**src/rtl/phase_gen_pkg.sv**
```systemverilog
// phase_gen_pkg -- shared types and constants for the phase_gen frame sequencer.
//   state_t          : sequencer states (IDLE, LOAD, RUN, DONE)
//   PHASE_W_DEFAULT  : default phase counter width (frame = 2**PHASE_W phases)
//   PHASE_LAST       : last phase of a default-width frame
//   SAMPLE_PHASE_*   : phases at which the downstream nibble-capture stage samples a0
package phase_gen_pkg;

   localparam int PHASE_W_DEFAULT = 3;
   localparam int PHASE_LAST      = 7;
   localparam int SAMPLE_PHASE_A  = 4;
   localparam int SAMPLE_PHASE_B  = 6;

   typedef enum logic [1:0] {
      ST_IDLE = 2'd0,
      ST_LOAD = 2'd1,
      ST_RUN  = 2'd2,
      ST_DONE = 2'd3
   } state_t;

endpackage

```
**src/rtl/phase_gen_phase_ctr.sv**
```systemverilog
// phase_ctr -- wrapping PHASE_W-bit phase counter.
//   clk, rst_n : clock, asynchronous active-low reset
//   clr        : force phase to 0 (wins over adv)
//   adv        : advance phase by one, wrapping from the last phase to 0
//   phase      : current phase (registered)
//   last       : phase is the last phase of the frame
module phase_ctr
   import phase_gen_pkg::*;
#(
   parameter int PHASE_W = PHASE_W_DEFAULT
) (
   input  logic               clk,
   input  logic               rst_n,
   input  logic               clr,
   input  logic               adv,
   output logic [PHASE_W-1:0] phase,
   output logic               last
);

   logic [PHASE_W-1:0] phase_q;
   logic [PHASE_W-1:0] phase_d;

   always_comb begin
      phase_d = phase_q;
      if (clr) begin
         phase_d = '0;
      end else if (adv) begin
         phase_d = phase_q + 1'b1;   // natural wrap gives the return to phase 0
      end
   end

   always_ff @(posedge clk or negedge rst_n) begin
      if (!rst_n) begin
         phase_q <= '0;
      end else begin
         phase_q <= phase_d;
      end
   end

   assign phase = phase_q;
   assign last  = (phase_q == {PHASE_W{1'b1}});

endmodule

```
**src/rtl/phase_gen.sv**
```systemverilog
// phase_gen -- frame sequencer feeding the nibble-capture stage.
// Accepts one DATA_W word per frame over valid/ready, holds it on a0 for a
// whole 2**PHASE_W-phase frame and drives the phase count on clk_out.
// Runs bursts of burst_len frames, or free-runs (burst_len = 0) until stop.
//   start/stop      : begin a burst (IDLE only) / request end of burst
//   burst_len       : frames per burst, captured on an accepted start
//   in_data/in_valid/in_ready : word handshake, accepted only in LOAD
//   clk_out, enable : current phase, high during active phases 1..7
//   a0              : word held for the current frame
//   frame_strb      : one-cycle pulse on the last phase
//   busy, done      : not IDLE / one-cycle end-of-burst pulse
// Optional feature: define PHASE_GEN_PAUSE_EN to add a `pause` input that
// freezes the phase and frame counter (enable low) while in RUN.
// All outputs are registered.
module phase_gen
   import phase_gen_pkg::*;
#(
   parameter int DATA_W  = 4,
   parameter int PHASE_W = PHASE_W_DEFAULT,
   parameter int BURST_W = 8
) (
   input  logic               clk,
   input  logic               rst_n,
   input  logic               start,
   input  logic               stop,
   input  logic [BURST_W-1:0] burst_len,
   input  logic [DATA_W-1:0]  in_data,
   input  logic               in_valid,
`ifdef PHASE_GEN_PAUSE_EN
   input  logic               pause,
`endif
   output logic               in_ready,
   output logic [PHASE_W-1:0] clk_out,
   output logic               enable,
   output logic [DATA_W-1:0]  a0,
   output logic               frame_strb,
   output logic               busy,
   output logic               done
);

   localparam logic [PHASE_W-1:0] PH_PRE  = {{(PHASE_W-1){1'b1}}, 1'b0};
   localparam logic [BURST_W-1:0] CNT_ONE = {{(BURST_W-1){1'b0}}, 1'b1};

   state_t state_q, state_d;

   logic               stop_q, stop_d;
   logic [BURST_W-1:0] frame_cnt_q, frame_cnt_d;
   logic [BURST_W-1:0] burst_len_q, burst_len_d;
   logic [DATA_W-1:0]  a0_q, a0_d;
   logic               in_ready_q, in_ready_d;
   logic               enable_q, enable_d;
   logic               frame_strb_q, frame_strb_d;
   logic               busy_q, busy_d;
   logic               done_q, done_d;

   logic pause_i;
   logic start_acc;
   logic stop_eff;
   logic handshake;
   logic run_adv;
   logic frame_end;
   logic burst_hit;
   logic phase_last;
   logic ctr_clr;
   logic ctr_adv;

`ifdef PHASE_GEN_PAUSE_EN
   assign pause_i = pause;
`else
   assign pause_i = 1'b0;
`endif

   assign start_acc = (state_q == ST_IDLE) && start;
   // A stop arriving this cycle counts the same as one already latched.
   assign stop_eff  = stop_q || stop;
   // in_ready_q is high exactly in LOAD; a concurrent stop wins over the word.
   assign handshake = (state_q == ST_LOAD) && in_ready_q && in_valid && !stop_eff;
   assign run_adv   = (state_q == ST_RUN) && !pause_i;
   assign frame_end = run_adv && phase_last;
   assign burst_hit = (burst_len_q != '0) && ((frame_cnt_q + CNT_ONE) == burst_len_q);

   // ---------------- FSM: state register ----------------
   always_ff @(posedge clk or negedge rst_n) begin
      if (!rst_n) begin
         state_q <= ST_IDLE;
      end else begin
         state_q <= state_d;
      end
   end

   // ---------------- FSM: next state ----------------
   always_comb begin
      state_d = state_q;
      case (state_q)
         ST_IDLE: if (start) state_d = ST_LOAD;
         ST_LOAD: begin
            if (stop_eff)       state_d = ST_DONE;
            else if (handshake) state_d = ST_RUN;
         end
         ST_RUN: begin
            if (frame_end) state_d = (stop_eff || burst_hit) ? ST_DONE : ST_LOAD;
         end
         ST_DONE: state_d = ST_IDLE;
         default: state_d = ST_IDLE;
      endcase
   end

   // ---------------- FSM: outputs (registered from next state) ----------------
   always_comb begin
      in_ready_d   = (state_d == ST_LOAD);
      busy_d       = (state_d != ST_IDLE);
      done_d       = (state_d == ST_DONE);
      // Entering RUN from LOAD is never paused; only a RUN->RUN hold drops enable.
      enable_d     = (state_d == ST_RUN) && !((state_q == ST_RUN) && pause_i);
      frame_strb_d = run_adv && (clk_out == PH_PRE);
   end

   // ---------------- datapath: stop latch, frame counter, word ----------------
   always_comb begin
      stop_d      = stop_q;
      frame_cnt_d = frame_cnt_q;
      burst_len_d = burst_len_q;
      a0_d        = a0_q;

      if (state_q == ST_RUN && stop) stop_d = 1'b1;
      if (state_d == ST_DONE)        stop_d = 1'b0;

      if (start_acc) begin
         frame_cnt_d = '0;
         burst_len_d = burst_len;
      end else if (frame_end) begin
         frame_cnt_d = frame_cnt_q + CNT_ONE;
      end

      if (handshake) a0_d = in_data;
   end

   always_ff @(posedge clk or negedge rst_n) begin
      if (!rst_n) begin
         stop_q       <= 1'b0;
         frame_cnt_q  <= '0;
         burst_len_q  <= '0;
         a0_q         <= '0;
         in_ready_q   <= 1'b0;
         enable_q     <= 1'b0;
         frame_strb_q <= 1'b0;
         busy_q       <= 1'b0;
         done_q       <= 1'b0;
      end else begin
         stop_q       <= stop_d;
         frame_cnt_q  <= frame_cnt_d;
         burst_len_q  <= burst_len_d;
         a0_q         <= a0_d;
         in_ready_q   <= in_ready_d;
         enable_q     <= enable_d;
         frame_strb_q <= frame_strb_d;
         busy_q       <= busy_d;
         done_q       <= done_d;
      end
   end

   // Phase wraps to 0 on the last RUN phase; IDLE/DONE hold it at 0.
   assign ctr_clr = (state_d == ST_IDLE) || (state_d == ST_DONE);
   assign ctr_adv = handshake || run_adv;

   phase_ctr #(
      .PHASE_W (PHASE_W)
   ) u_phase_ctr (
      .clk   (clk),
      .rst_n (rst_n),
      .clr   (ctr_clr),
      .adv   (ctr_adv),
      .phase (clk_out),
      .last  (phase_last)
   );

   assign in_ready   = in_ready_q;
   assign enable     = enable_q;
   assign a0         = a0_q;
   assign frame_strb = frame_strb_q;
   assign busy       = busy_q;
   assign done       = done_q;

endmodule

```
**config.mk**
```make
export PLATFORM = asap7
export DESIGN_NAME = phase_gen
export DESIGN_NICKNAME = d
export VERILOG_FILES = /design/src/rtl/phase_gen_pkg.sv /design/src/rtl/phase_gen_phase_ctr.sv /design/src/rtl/phase_gen.sv
export SDC_FILE = /design/constraint.sdc
export NUM_CORES = 1
export LEC_CHECK = 0
export BUFFER_PORTS_ARGS = -buffer_cell BUFx2_ASAP7_75t_R
export CAP_MARGIN = 10
export CORE_AREA = 1 1 8.9 9.1
export CORNER = BC
export CTS_CLUSTER_SIZE = 24
export DETAILED_ROUTE_END_ITERATION = 10
export DIE_AREA = 0 0 9.9 10.1
export HOLD_SLACK_MARGIN = 2.0
export PLACE_DENSITY = 0.73
export SETUP_SLACK_MARGIN = 5.0
export SYNTH_ARGS = -nofsm -noshare
export SYNTH_HDL_FRONTEND = slang
export SYNTH_SLANG_ARGS = --single-unit
```
**constraint.sdc**
```tcl
# times in ps, capacitances in fF
create_clock -name clk -period 320 [get_ports clk]
set_input_delay 64 -clock clk [delete_from_list [all_inputs] [get_ports clk]]
set_output_delay 64 -clock clk [all_outputs]
set_load 0.5 [all_outputs]
```
Word-level counts from Yosys, hierarchy flattened
Index checks and enable logic that the tools add are counted.

storage, ports and cells
  register bits = 31
  RAM bits = 0
  latch bits = 0
  logic and storage cells = 54
  memories = 0
  input port bits = 17
  output and inout port bits = 12
  ROM bits = 0

cells by class
  add/subtract/negate cells = 2
  magnitude comparators = 0
  shifts and indexed selects = 0
  equal/unequal tests = 9
  mux-type cells = 12
  divide/modulo/power cells = 0
  reduce and logical (&&, ||, !) cells = 20
  $mul = 0
  bitwise operators = 0

operator list
  cell                 number
  $mux 8               2
  $mux 2               5
  $add 8x1->8 const B  1
  $eq 2x2->1 const B   4
  $eq 8x8->1           1
  $logic_and 1x1->1    8
  $pmux 2 s4           1
  $reduce_bool 2->1    4
  $reduce_bool 8->1    1
  $eq 3x3->1 const B   2
  $mux 3               2
  $eq 2x1->1 const B   2
  $logic_not 2->1      2
  $logic_or 1x1->1     4
  $add 3x1->3 const B  1
  $mux 1               2
  $logic_not 1->1      1

Logic depth before layout (Yosys ltp)
Gate-level depths: netlist of run 1.

  word-level depth = 10
  mapped depth = 9

Hierarchy
Synthesis of run 1 repeated with hierarchy kept, for this count alone.

unflattened totals
  cell total of the unflattened synthesis = 181
  area, all modules = 25.923 um2

by module, submodules not included
  module     area an instance (um2)  cells an instance  instances  sequential area each (um2)
  phase_gen  23.445                  163                1          10.614
  phase_ctr  2.479                   18                 1          1.137

Worst setup path after synthesis of run 1
Ideal clock, no wire load.

  kind = reg-to-reg
  start = register frame_cnt_q[3]
  end = register u_phase_ctr.phase_q[0], in the netlist u_phase_ctr.phase[0]
  required time = 314.7 ps
  path buffers = 2
  setup slack = 76.8 ps
  stages on the path, launching flop included = 9
  data arrival time = 237.9 ps
  cell sequence = DFFASRHQNx1 OR5x1 BUFx6f OR4x1 AND4x1 OR5x2 AND3x2 BUFx6f OA22x2

on the way
  cells in the longest elaborated chain, start to end = 10
  elaborated cells on any way between the ends = 12

ends and longest elaborated chain
  element                                               RTL line                   source
  start: declaration                                    phase_gen.sv:47            logic [BURST_W-1:0] frame_cnt_q, frame_cnt_d;
  start signal: assignment                              phase_gen.sv:151           frame_cnt_q <= frame_cnt_d;
  $add 8x1->8 (*)                                       phase_gen.sv:80            assign burst_hit = (burst_len_q != '0) && ((frame_cnt_q + CNT_ONE) == burst_len_q);
  $eq 8x8->1 (*)                                        phase_gen.sv:80
  $logic_and 1x1->1 (*)                                 phase_gen.sv:80
  $logic_or 1x1->1 (*)                                  phase_gen.sv:101           if (frame_end) state_d = (stop_eff || burst_hit) ? ST_DONE : ST_LOAD;
  $mux 2 (*) (2 in series)                              phase_gen.sv:101
  $pmux 2 s4 (*)                                        phase_gen.sv:94            case (state_q)
  $eq 2x2->1 / $logic_not 2->1 (equally long branches)  phase_gen.sv:163           assign ctr_clr = (state_d == ST_IDLE) || (state_d == ST_DONE);
  $logic_or 1x1->1 (*)                                  phase_gen.sv:163
  $mux 3 / $reduce_bool 2->1 (equally long branches)    n/a
  end signal: assignment                                phase_gen_phase_ctr.sv:36  phase_q <= phase_d;
  end: declaration                                      phase_gen_phase_ctr.sv:20  logic [PHASE_W-1:0] phase_q;

Mark *: on every way between the ends. The rest lies on a longest branch, timed or not.
A chain may end at the register's enable or synchronous reset.

Final worst setup path of run 1
  start = register frame_cnt_q[1]
  end = register u_phase_ctr.phase_q[1], in the netlist u_phase_ctr.phase[1]

Same word-level chain as after synthesis.

==> run summary, run 1 <==
### Run status
- status: finished, final reports clean

### Routing
- number of nets still failing antenna checks after routing: 0
- first-pass iteration count of the detailed router: 2
- Vias: 1835
- Residual DRC: 0
- overall routed net length: 465 µm
- routed length per placed instance: 1.525 µm
- via density per instance: 6.016
- Iteration-0 DRC Markers: 26

### Logic synthesis
- count of state elements after synthesis: 31
- sequential area share after synthesis: 0.4329
- cell types with the highest counts after synthesis: 31 x DFFASRHQNx1_ASAP7_75t_R, 26 x INVx1_ASAP7_75t_R, 17 x AO21x1_ASAP7_75t_R, 14 x OA21x2_ASAP7_75t_R, 13 x NOR2x1_ASAP7_75t_R
- Yosys cell types: 35
- most used flip-flop cell after synthesis: DFFASRHQNx1_ASAP7_75t_R
- area of the mapped netlist: 27.15 µm²
- share of the synthesized area in the top cell type: 0.4329
- dominant cell type by area after synthesis: DFFASRHQNx1_ASAP7_75t_R
- cells after synthesis: 196
- dominant cell by count in the synthesized netlist: DFFASRHQNx1_ASAP7_75t_R
- share of async-settable or async-resettable flops after synthesis: 1.000
- Mean Syn Cell Area: 0.1385 µm²
- yosys warns: 1
- ranking of synthesized cells by area: DFFASRHQNx1_ASAP7_75t_R 43%, AO21x1_ASAP7_75t_R 5.5%, OA21x2_ASAP7_75t_R 5.3%, INVx1_ASAP7_75t_R 4.2%, NOR2x1_ASAP7_75t_R 4.2%

### Global route
- largest net degree at the start of global routing: 32
- number of global-route vias before repair: 1767
- overall routing resource usage: 0.06209
- global-route wire length before repair: 795 µm
- Congestion Overflow GR: 0

### Timing
- final total negative setup slack: 0 ps
- RSZ-0062 raised after global routing: no
- Final Skew: 3.218 ps
- Achievable Freq: 3.841 GHz
- endpoints failing setup: 0
- remaining max-slew budget at the tightest pin: 0.6954
- share of the clock period used by the worst path: 0.8136
- transition time at the pin with the least slew margin: 97.46 ps
- Hold Fails Final Rpt: 0
- number of max-slew violations in the final report: 0
- post-route minimum period: 260.4 ps

### Floorplan
- Floorplan Core Area: 61.31 µm²
- Core Rows: 29
- die span in y: 10.10 µm
- overall die area: 99.99 µm²
- effective utilization at floorplan: 0.4428
- die extent in x: 9.900 µm
- Top Ports: 29

### Clocking
- Post-CTS Hold Buffers: 0
- TritonCTS clock tree: built
- clock buffers created by TritonCTS: 5
- clock latency at the later pin of the worst-skew pair: 37 ps
- CTS root buf: BUFx2_ASAP7_75t_R
- Reg clk slew, reported paths: 22 ps
- H-tree depth reported by CTS: 2
- # resized after CTS: 0
- sinks on the clock net: 31
- maximum number of buffers from clock root to sink: 2
- postcts setup bufs: 0

### Placement
- post-placement cell area: 30.81 µm²
- Placer Congestion: 0.5275
- Port Buf Inserts: 28
- half-perimeter wire length of the detailed placement result: 354.1 µm

### Final layout
- antenna cells: 0
- Post-Layout Inst Area: 31.32 µm²
- final layout net count: 264
- area added between synthesis and finish: 15.36%
- core occupancy in the finished layout: 0.5108
- share of post-route cells with drive strength above 1: 0.3360

### Setup path
- Worst EP required: 344 ps
- Arr. time, crit path: 284 ps
- kind of cell adding the most delay to the critical path: simple AND/OR/NAND/NOR gates
- Critical Path Fanout Max: 8
- standard cell with the maximum stage delay on the critical path: DFFASRHQNx1_ASAP7_75t_R
- critical path start-end classification: register to register
- delay contributed by the slowest stage of the critical path: 62 ps
- crit-path cells: OR5x1 -> OR4x1 -> AND4x1 -> OR5x2 -> AOI21x1 -> OA21x2
- Startpoint Class: register
- count of buffering cells on the critical path with inverters included: 0
- CP Capture Type: register

### Power and ir drop
- Worst VDD drop: 2.876 mV
- PD cells: 18760 nW/µm²
- total leakage power: 15.14 nW

### Job
- maxcap violations: 0

### Hold path
- HP Class: input port to register

placed cells by master (no fill, tap or decap), drive strengths merged:
cell,instances
BUF,34
DFFASRHQN,31
TIEHI,31
INV,27
AO21,17
OA21,14
NOR2,13
NAND2,10
AND2,9
OR2,9
OR3,9
AND4,5
OR4,5
AND3,5
XNOR2,4
OAI21,4
XOR2,3
AOI21,3
OR5,3
OA211,2
OAI22,2
NAND3,2
AO211,1
AO33,1
AOI22,1
OA22,1
AO32,1
final cells by class:
type	count	area, µm²
clock buffers	6	0.4374
clock inverters	1	0.07290
fillers	332	29.99
inverters	26	1.137
multi-input cells	124	12.83
flip-flops and latches	31	11.75
well taps	58	1.691
tie cells	31	1.356
repair buffers	28	2.041
path summary, 6_finish.rpt:
| path | startpoint | endpoint | slack (ps) | depth (start not counted) |
|---|---|---|---|---|
| max in group asynchronous | rst_n | u_phase_ctr.phase[1] | 260 | 1 |
| max reg2reg | frame_cnt_q[1] | u_phase_ctr.phase[1] | 60 | 6 |
| min | in_data[3] | a0[3] | 36 | 2 |
| min reg2reg | stop_q | stop_q | 43 | 1 |
| min in group asynchronous | rst_n | burst_len_q[6] | 39 | 1 |
| max | frame_cnt_q[1] | u_phase_ctr.phase[1] | 60 | 6 |
layer usage:
layer,part of all wire,global-route usage,up-vias,wire length (µm)
M7,0,0,-,0
M6,0,0,0,0
M5,0.045,0.02718,0,21
M4,0.060,0.01865,22,28
M3,0.51,0.1270,82,237
M2,0.38,0.1311,1011,178
M1,-,-,720,-
per-stage QoR:
step | hold WS, ps | cells | worst slack (ps) | power (mW)
2_1_floorplan | 41.43 | 226 | 76.77 | 0.4754
3_5_place_dp | 43.09 | 298 | 64.58 | 0.5156
6_report | 36.42 | 305 | 59.64 | 0.5876
5_1_grt | 34.49 | 305 | 53.80 | 0.6105
3_3_place_gp | 43.06 | 298 | 67.18 | 0.5138
4_1_cts | 36.03 | 305 | 61.55 | 0.5901
power breakdown:
part	internal (mW)	leakage (nW)	total [mW]	switching [mW]
logic	0.145	11.4	0.270	0.125
clock network	0.0267	0.310	0.0760	0.0494
registers	0.188	3.41	0.242	0.0532
cell families after synthesis:
logic type	count (synthesis)	share of synthesized area
flip-flops	31	0.4329
AO/OA/AOI/OAI	47	0.1858
AND/OR/NAND/NOR	70	0.2454
XOR/XNOR	7	0.04135
other	1	0.001611
buffers and inverters	40	0.09291
flip-flops by register name, summed over array words and instances, names as in the netlist:
register           flops
in_ready               1
burst_len_q            8
a0                     4
busy                   1
stop_q                 1
frame_cnt_q            8
enable                 1
frame_strb             1
done                   1
u_phase_ctr.phase      3
state_q                2
Note: power is estimated with default switching activity, not from simulation.
==> run 2: changes to the inputs <==
--- a/config.mk
+++ b/config.mk
@@ -13,7 +13,7 @@
 export DETAILED_ROUTE_END_ITERATION = 10
 export DIE_AREA = 0 0 9.9 10.1
 export HOLD_SLACK_MARGIN = 2.0
-export PLACE_DENSITY = 0.73
+export PLACE_DENSITY = 0.76
 export SETUP_SLACK_MARGIN = 5.0
 export SYNTH_ARGS = -nofsm -noshare
 export SYNTH_HDL_FRONTEND = slang
==> constraint.sdc (replaced) <==
# times in ps, capacitances in fF
create_clock -name clk -period 230 [get_ports clk]
set_input_delay 46 -clock clk [delete_from_list [all_inputs] [get_ports clk]]
set_output_delay 46 -clock clk [all_outputs]
set_load 0.5 [all_outputs]
==> run summary, run 2 (synthesis gave the netlist of run 1 again) <==
### Setup path
- standard cell with the maximum stage delay on the critical path: DFFASRHQNx1_ASAP7_75t_R
- Arr. time, crit path: 258 ps, -26 ps
- delay contributed by the slowest stage of the critical path: 52 ps, -10 ps
- Critical Path Fanout Max: 5, -3
- critical path start-end classification: register to register
- R2R Setup Slk: -2 ps, -62 ps
- Worst EP required: 256 ps, -88 ps
- CP Capture Type: register
- Startpoint Class: register
- crit-path cells: OR4x1 -> AND3x1 -> OR5x1 -> OR5x2 -> AOI21x1 -> OA22x2

### Final layout
- antenna cells: 0, unchanged
- core occupancy in the finished layout: 0.5498, +0.03900
- commonest cells after routing, fill and taps aside: 35 x BUFx2_ASAP7_75t_R, 31 x DFFASRHQNx1_ASAP7_75t_R, 31 x TIEHIx1_ASAP7_75t_R
- most frequent standard cell in the layout excluding fill and tap cells: BUFx2_ASAP7_75t_R
- final layout net count: 288, +9.1%
- area added between synthesis and finish: 24.17%
- share of post-route cells with drive strength above 1: 0.3971, +0.06103
- final cell count without fillers: 330, +8.2%

### Timing
- final worst slack: -2.365 ps, -62.00 ps
- number of max-slew violations in the final report: 0, unchanged
- RSZ-0062 raised after global routing: yes
- share of the clock period used by the worst path: 1.010, +0.1967
- post-route minimum period: 232.4 ps, -28.00 ps
- transition time at the pin with the least slew margin: 99.62 ps, +2.157 ps
- Hold Fails Final Rpt: 0, unchanged
- Final Skew: 3.407 ps, +0.1889 ps
- remaining max-slew budget at the tightest pin: 0.6887, -0.006740
- Achievable Freq: 4.304 GHz, +12%
- endpoints failing setup: 3, +3

### Floorplan
- Top Ports: 29, unchanged
- effective utilization at floorplan: 0.4428, unchanged
- die extent in x: 9.900 µm, unchanged
- die span in y: 10.10 µm, unchanged
- Core Rows: 29, unchanged
- overall die area: 99.99 µm², unchanged
- Floorplan Core Area: 61.31 µm², unchanged

### Placement
- half-perimeter wire length of the detailed placement result: 370.6 µm, +4.7%
- Port Buf Inserts: 28, unchanged
- dpl ws: -0.8896 ps, -65.47 ps
- instance count after placement with tap cells included: 318, +6.7%
- Placer Congestion: 0.5345, +1.3%

### Routing
- Vias: 1961, +6.9%
- number of nets still failing antenna checks after routing: 0, unchanged
- overall routed net length: 486 µm, +4.5%
- M2 WL: 176 µm, -1.1%
- Iteration-0 DRC Markers: 33, +27%
- M3 layer wire length in the routed design: 242 µm, +2.1%
- routed length per placed instance: 1.473 µm, -3.4%
- first-pass iteration count of the detailed router: 3, +1
- via density per instance: 5.942, -1.2%
- M4 wire len: 43 µm, +54%
- Residual DRC: 0, unchanged

### Run status
- status: complete, but fails checks
- violated checks: setup timing

### Global route
- number of global-route vias before repair: 1914, +8.3%
- global-route wire length before repair: 837 µm, +5.3%
- largest net degree at the start of global routing: 32, unchanged
- Congestion Overflow GR: 0, unchanged
- overall routing resource usage: 0.06544, +0.003349

### Power and ir drop
- total leakage power: 18.66 nW, +23%
- PD cells: 26160 nW/µm², +39%
- Worst VDD drop: 4.705 mV, +64%
- final total power: 0.8818 mW, +50%

### Clocking
- sinks on the clock net: 31, unchanged
- maximum number of buffers from clock root to sink: 2, unchanged
- CTS root buf: BUFx2_ASAP7_75t_R
- clock buffers created by TritonCTS: 5, unchanged
- clock latency at the later pin of the worst-skew pair: 37 ps, about the same
- Post-CTS Hold Buffers: 0, unchanged
- # resized after CTS: 0, unchanged
- H-tree depth reported by CTS: 2, unchanged
- Reg clk slew, reported paths: 22 ps, about the same
- TritonCTS clock tree: built

### Job
- maxcap violations: 0, unchanged

### Hold path
- HP Class: input port to register

run 2: changes by cell type in the layout (fill, tap and decap cells not counted), sizes merged:
| cell | previous run | this run |
|---|---|---|
| BUF | 34 | 60 |
| INV | 27 | 26 |
run 2: worst max-delay path, delay by kind of cell, from the launching register on:
family,cells,cell delay (ps)
AOI/OAI and AO/OA,2,38
and+or+nand+nor,4,129
DFF,1,52
run 2: worst paths after layout:
kind,cells after the start,start,endpoint
max in group asynchronous,1,rst_n,frame_cnt_q[3]
min,2,burst_len[6],burst_len_q[6]
min in group asynchronous,1,rst_n,a0[3]
max,6,frame_cnt_q[1],u_phase_ctr.phase[0]
min reg2reg,1,stop_q,stop_q
max reg2reg,6,frame_cnt_q[1],u_phase_ctr.phase[0]
run 2: layout make-up:
cell class                      instances  area [µm²]
Sequential cell                        31       11.75
Tie cell                               31       1.356
Inverter                               26       1.137
Multi-Input combinational cell        124       12.83
Clock buffer                            8      0.7436
Fill cell                             334       27.60
Timing Repair Buffer                   52       4.199
Tap cell                               58       1.691
run 2: routing by layer:
layer	global-route usage	part of all wire	vias to the layer above
M1	-	-	769
M2	0.1384	0.36	1065
M3	0.1347	0.50	104
M4	0.01622	0.088	23
M5	0.03063	0.049	0
M6	0	0	0
M7	0	0	-
run 2: power breakdown:
part,internal (mW),switching [mW],leakage (nW)
Clock,0.0694,0.0700,0.533
Combinational,0.227,0.187,14.7
Sequential,0.262,0.0669,3.41
run 2: per-stage QoR:
stage | hold slack (ps) | setup TNS [ps] | cell area [µm²]
after floorplan | 29.10 | -18.27 | 28.46
after global placement | 43.53 | 0 | 32.56
after detailed placement | 43.77 | -0.8896 | 32.56
after CTS | 18.21 | -6.568 | 33.53
after global routing | 17.27 | -24.79 | 33.71
final | 18.96 | -6.580 | 33.71
run 2: timing repair:
item | 4_1_cts | 5_1_grt
pin swaps | 9 | 9
endpoints found under the hold margin | 0 | 0
setup buffers | 2 | 2
endpoints found under the setup margin | 5 | 7
==> run 3: changes to the inputs <==
--- a/config.mk
+++ b/config.mk
@@ -13,7 +13,7 @@
 export DETAILED_ROUTE_END_ITERATION = 10
 export DIE_AREA = 0 0 9.9 10.1
 export HOLD_SLACK_MARGIN = 2.0
-export PLACE_DENSITY = 0.76
+export PLACE_DENSITY = 0.66
 export SETUP_SLACK_MARGIN = 5.0
 export SYNTH_ARGS = -nofsm -noshare
 export SYNTH_HDL_FRONTEND = slang
==> run summary, run 3 (synthesis gave the netlist of run 1 again) <==
### Clocking
- Post-CTS Hold Buffers: 0, unchanged
- sinks on the clock net: 31, unchanged
- Reg clk slew, reported paths: 25 ps, +3 ps
- clock buffers created by TritonCTS: 5, unchanged
- # resized after CTS: 0, unchanged
- CTS root buf: BUFx2_ASAP7_75t_R
- TritonCTS clock tree: built
- clock latency at the later pin of the worst-skew pair: 38 ps, about the same
- maximum number of buffers from clock root to sink: 2, unchanged
- H-tree depth reported by CTS: 2, unchanged

### Power and ir drop
- final total power: 0.8820 mW, about the same
- PD cells: 26260 nW/µm², +0.37%
- Worst VDD drop: 4.193 mV, -11%
- total leakage power: 18.47 nW, -1.0%

### Routing
- Iteration-0 DRC Markers: 26, -21%
- M3 layer wire length in the routed design: 245 µm, +1.2%
- number of nets still failing antenna checks after routing: 0, unchanged
- first-pass iteration count of the detailed router: 4, +1
- M2 WL: 181 µm, +2.8%
- Residual DRC: 0, unchanged
- M4 wire len: 38 µm, -12%
- Vias: 1931, -1.5%
- routed length per placed instance: 1.495 µm, +1.5%
- via density per instance: 5.869, -1.2%
- overall routed net length: 492 µm, +1.2%

### Global route
- number of global-route vias before repair: 1837, -4.0%
- overall routing resource usage: 0.06425, -0.001192
- global-route wire length before repair: 813 µm, -2.9%
- Congestion Overflow GR: 0, unchanged
- largest net degree at the start of global routing: 32, unchanged

### Timing
- post-route minimum period: 232.2 ps, -0.1709 ps
- Hold Fails Final Rpt: 0, unchanged
- Worst Hold Margin: 17.43 ps, -1.533 ps
- Achievable Freq: 4.307 GHz, about the same
- final total negative setup slack: -5.774 ps, +0.8056 ps
- number of max-slew violations in the final report: 0, unchanged
- endpoints failing setup: 3, unchanged
- RSZ-0062 raised after global routing: yes
- share of the clock period used by the worst path: 1.010, about the same
- Final Skew: 3.387 ps, -0.01924 ps
- transition time at the pin with the least slew margin: 100.5 ps, +0.8830 ps
- remaining max-slew budget at the tightest pin: 0.6859, -0.002759
- final worst slack: -2.194 ps, +0.1709 ps

### Job
- maxcap violations: 0, unchanged

### Setup path
- CP Capture Type: register
- Startpoint Class: register
- Arr. time, crit path: 257 ps, about the same
- Critical Path Fanout Max: 5, unchanged
- Worst EP required: 255 ps, about the same
- critical path start-end classification: register to register

### Floorplan
- overall die area: 99.99 µm², unchanged
- die span in y: 10.10 µm, unchanged
- Core Rows: 29, unchanged
- Top Ports: 29, unchanged
- Floorplan Core Area: 61.31 µm², unchanged
- effective utilization at floorplan: 0.4428, unchanged
- die extent in x: 9.900 µm, unchanged

### Final layout
- share of post-route cells with drive strength above 1: 0.3948, -0.002225
- core occupancy in the finished layout: 0.5479, -0.001903
- most frequent standard cell in the layout excluding fill and tap cells: BUFx2_ASAP7_75t_R
- final layout net count: 287, -0.35%
- area added between synthesis and finish: 23.74%
- antenna cells: 0, unchanged
- commonest cells after routing, fill and taps aside: 33 x BUFx2_ASAP7_75t_R, 31 x DFFASRHQNx1_ASAP7_75t_R, 31 x TIEHIx1_ASAP7_75t_R

### Run status
- status: complete, but fails checks
- violated checks: setup timing

### Placement
- Placer Congestion: 0.5539, +3.6%
- Port Buf Inserts: 28, unchanged
- half-perimeter wire length of the detailed placement result: 384.9 µm, +3.9%

### Hold path
- HP Class: input port to register

[run 3: changes by cell type in the layout (fill, tap and decap cells not counted), sizes merged]
cell / before / now
BUF: 60 / 57
INV: 26 / 28
[run 3: layout make-up]
type	count	area [µm²]
inverters	26	1.137
multi-input cells	124	12.83
clock buffers	6	0.5978
clock inverters	2	0.1750
flip-flops and latches	31	11.75
well taps	58	1.691
fillers	353	27.72
tie cells	31	1.356
repair buffers	51	4.053
[run 3: critical path: stages (launching register included)]
cell                     delay (ps)
DFFASRHQNx1_ASAP7_75t_R          48
BUFx3_ASAP7_75t_R                20
OR3x1_ASAP7_75t_R                22
AND2x2_ASAP7_75t_R               17
OR5x1_ASAP7_75t_R                30
OR5x2_ASAP7_75t_R                44
AOI21x1_ASAP7_75t_R              17
OA21x2_ASAP7_75t_R               20
[run 3: repair_timing]
| action | CTS | global route |
|---|---|---|
| endpoints found under the setup margin | 7 | 9 |
| pin swaps | 9 | 5 |
| setup buffers | 3 | 1 |
[run 3: power by group]
| group | total [mW] | switching (mW) | internal, mW | leakage, nW |
|---|---|---|---|---|
| combinational | 0.407 | 0.183 | 0.223 | 14.5 |
| sequential | 0.333 | 0.0712 | 0.262 | 3.41 |
| clock | 0.142 | 0.0780 | 0.0642 | 0.576 |
[run 3: layer usage]
layer / vias to the layer above / global-route usage / share of wire
M1: 767 / - / -
M2: 1049 / 0.1362 / 0.37
M3: 85 / 0.1324 / 0.50
M4: 30 / 0.01663 / 0.077
M5: 0 / 0.02890 / 0.055
M6: 0 / 0 / 0
M7: - / 0 / 0
[run 3: metrics by stage]
step	area, µm²	instances	setup WS (ps)
floorplan	28.46	226	-6.453
global placement	32.47	317	3.549
detailed placement	32.47	317	1.949
CTS	33.50	328	-1.246
global route	33.59	329	-6.490
finish	33.59	329	-2.194
[run 3: final timing paths]
kind / cells past startpoint / to / startpoint / slack, ps
worst min register to register: 1 / stop_q / stop_q / 44
max in group asynchronous: 1 / burst_len_q[3] / rst_n / 187
worst min-delay path: 2 / a0[0] / in_data[0] / 17
worst max register to register: 7 / u_phase_ctr.phase[2] / frame_cnt_q[0] / -2
worst max-delay path: 7 / u_phase_ctr.phase[2] / frame_cnt_q[0] / -2
min in group asynchronous: 1 / a0[2] / rst_n / 18
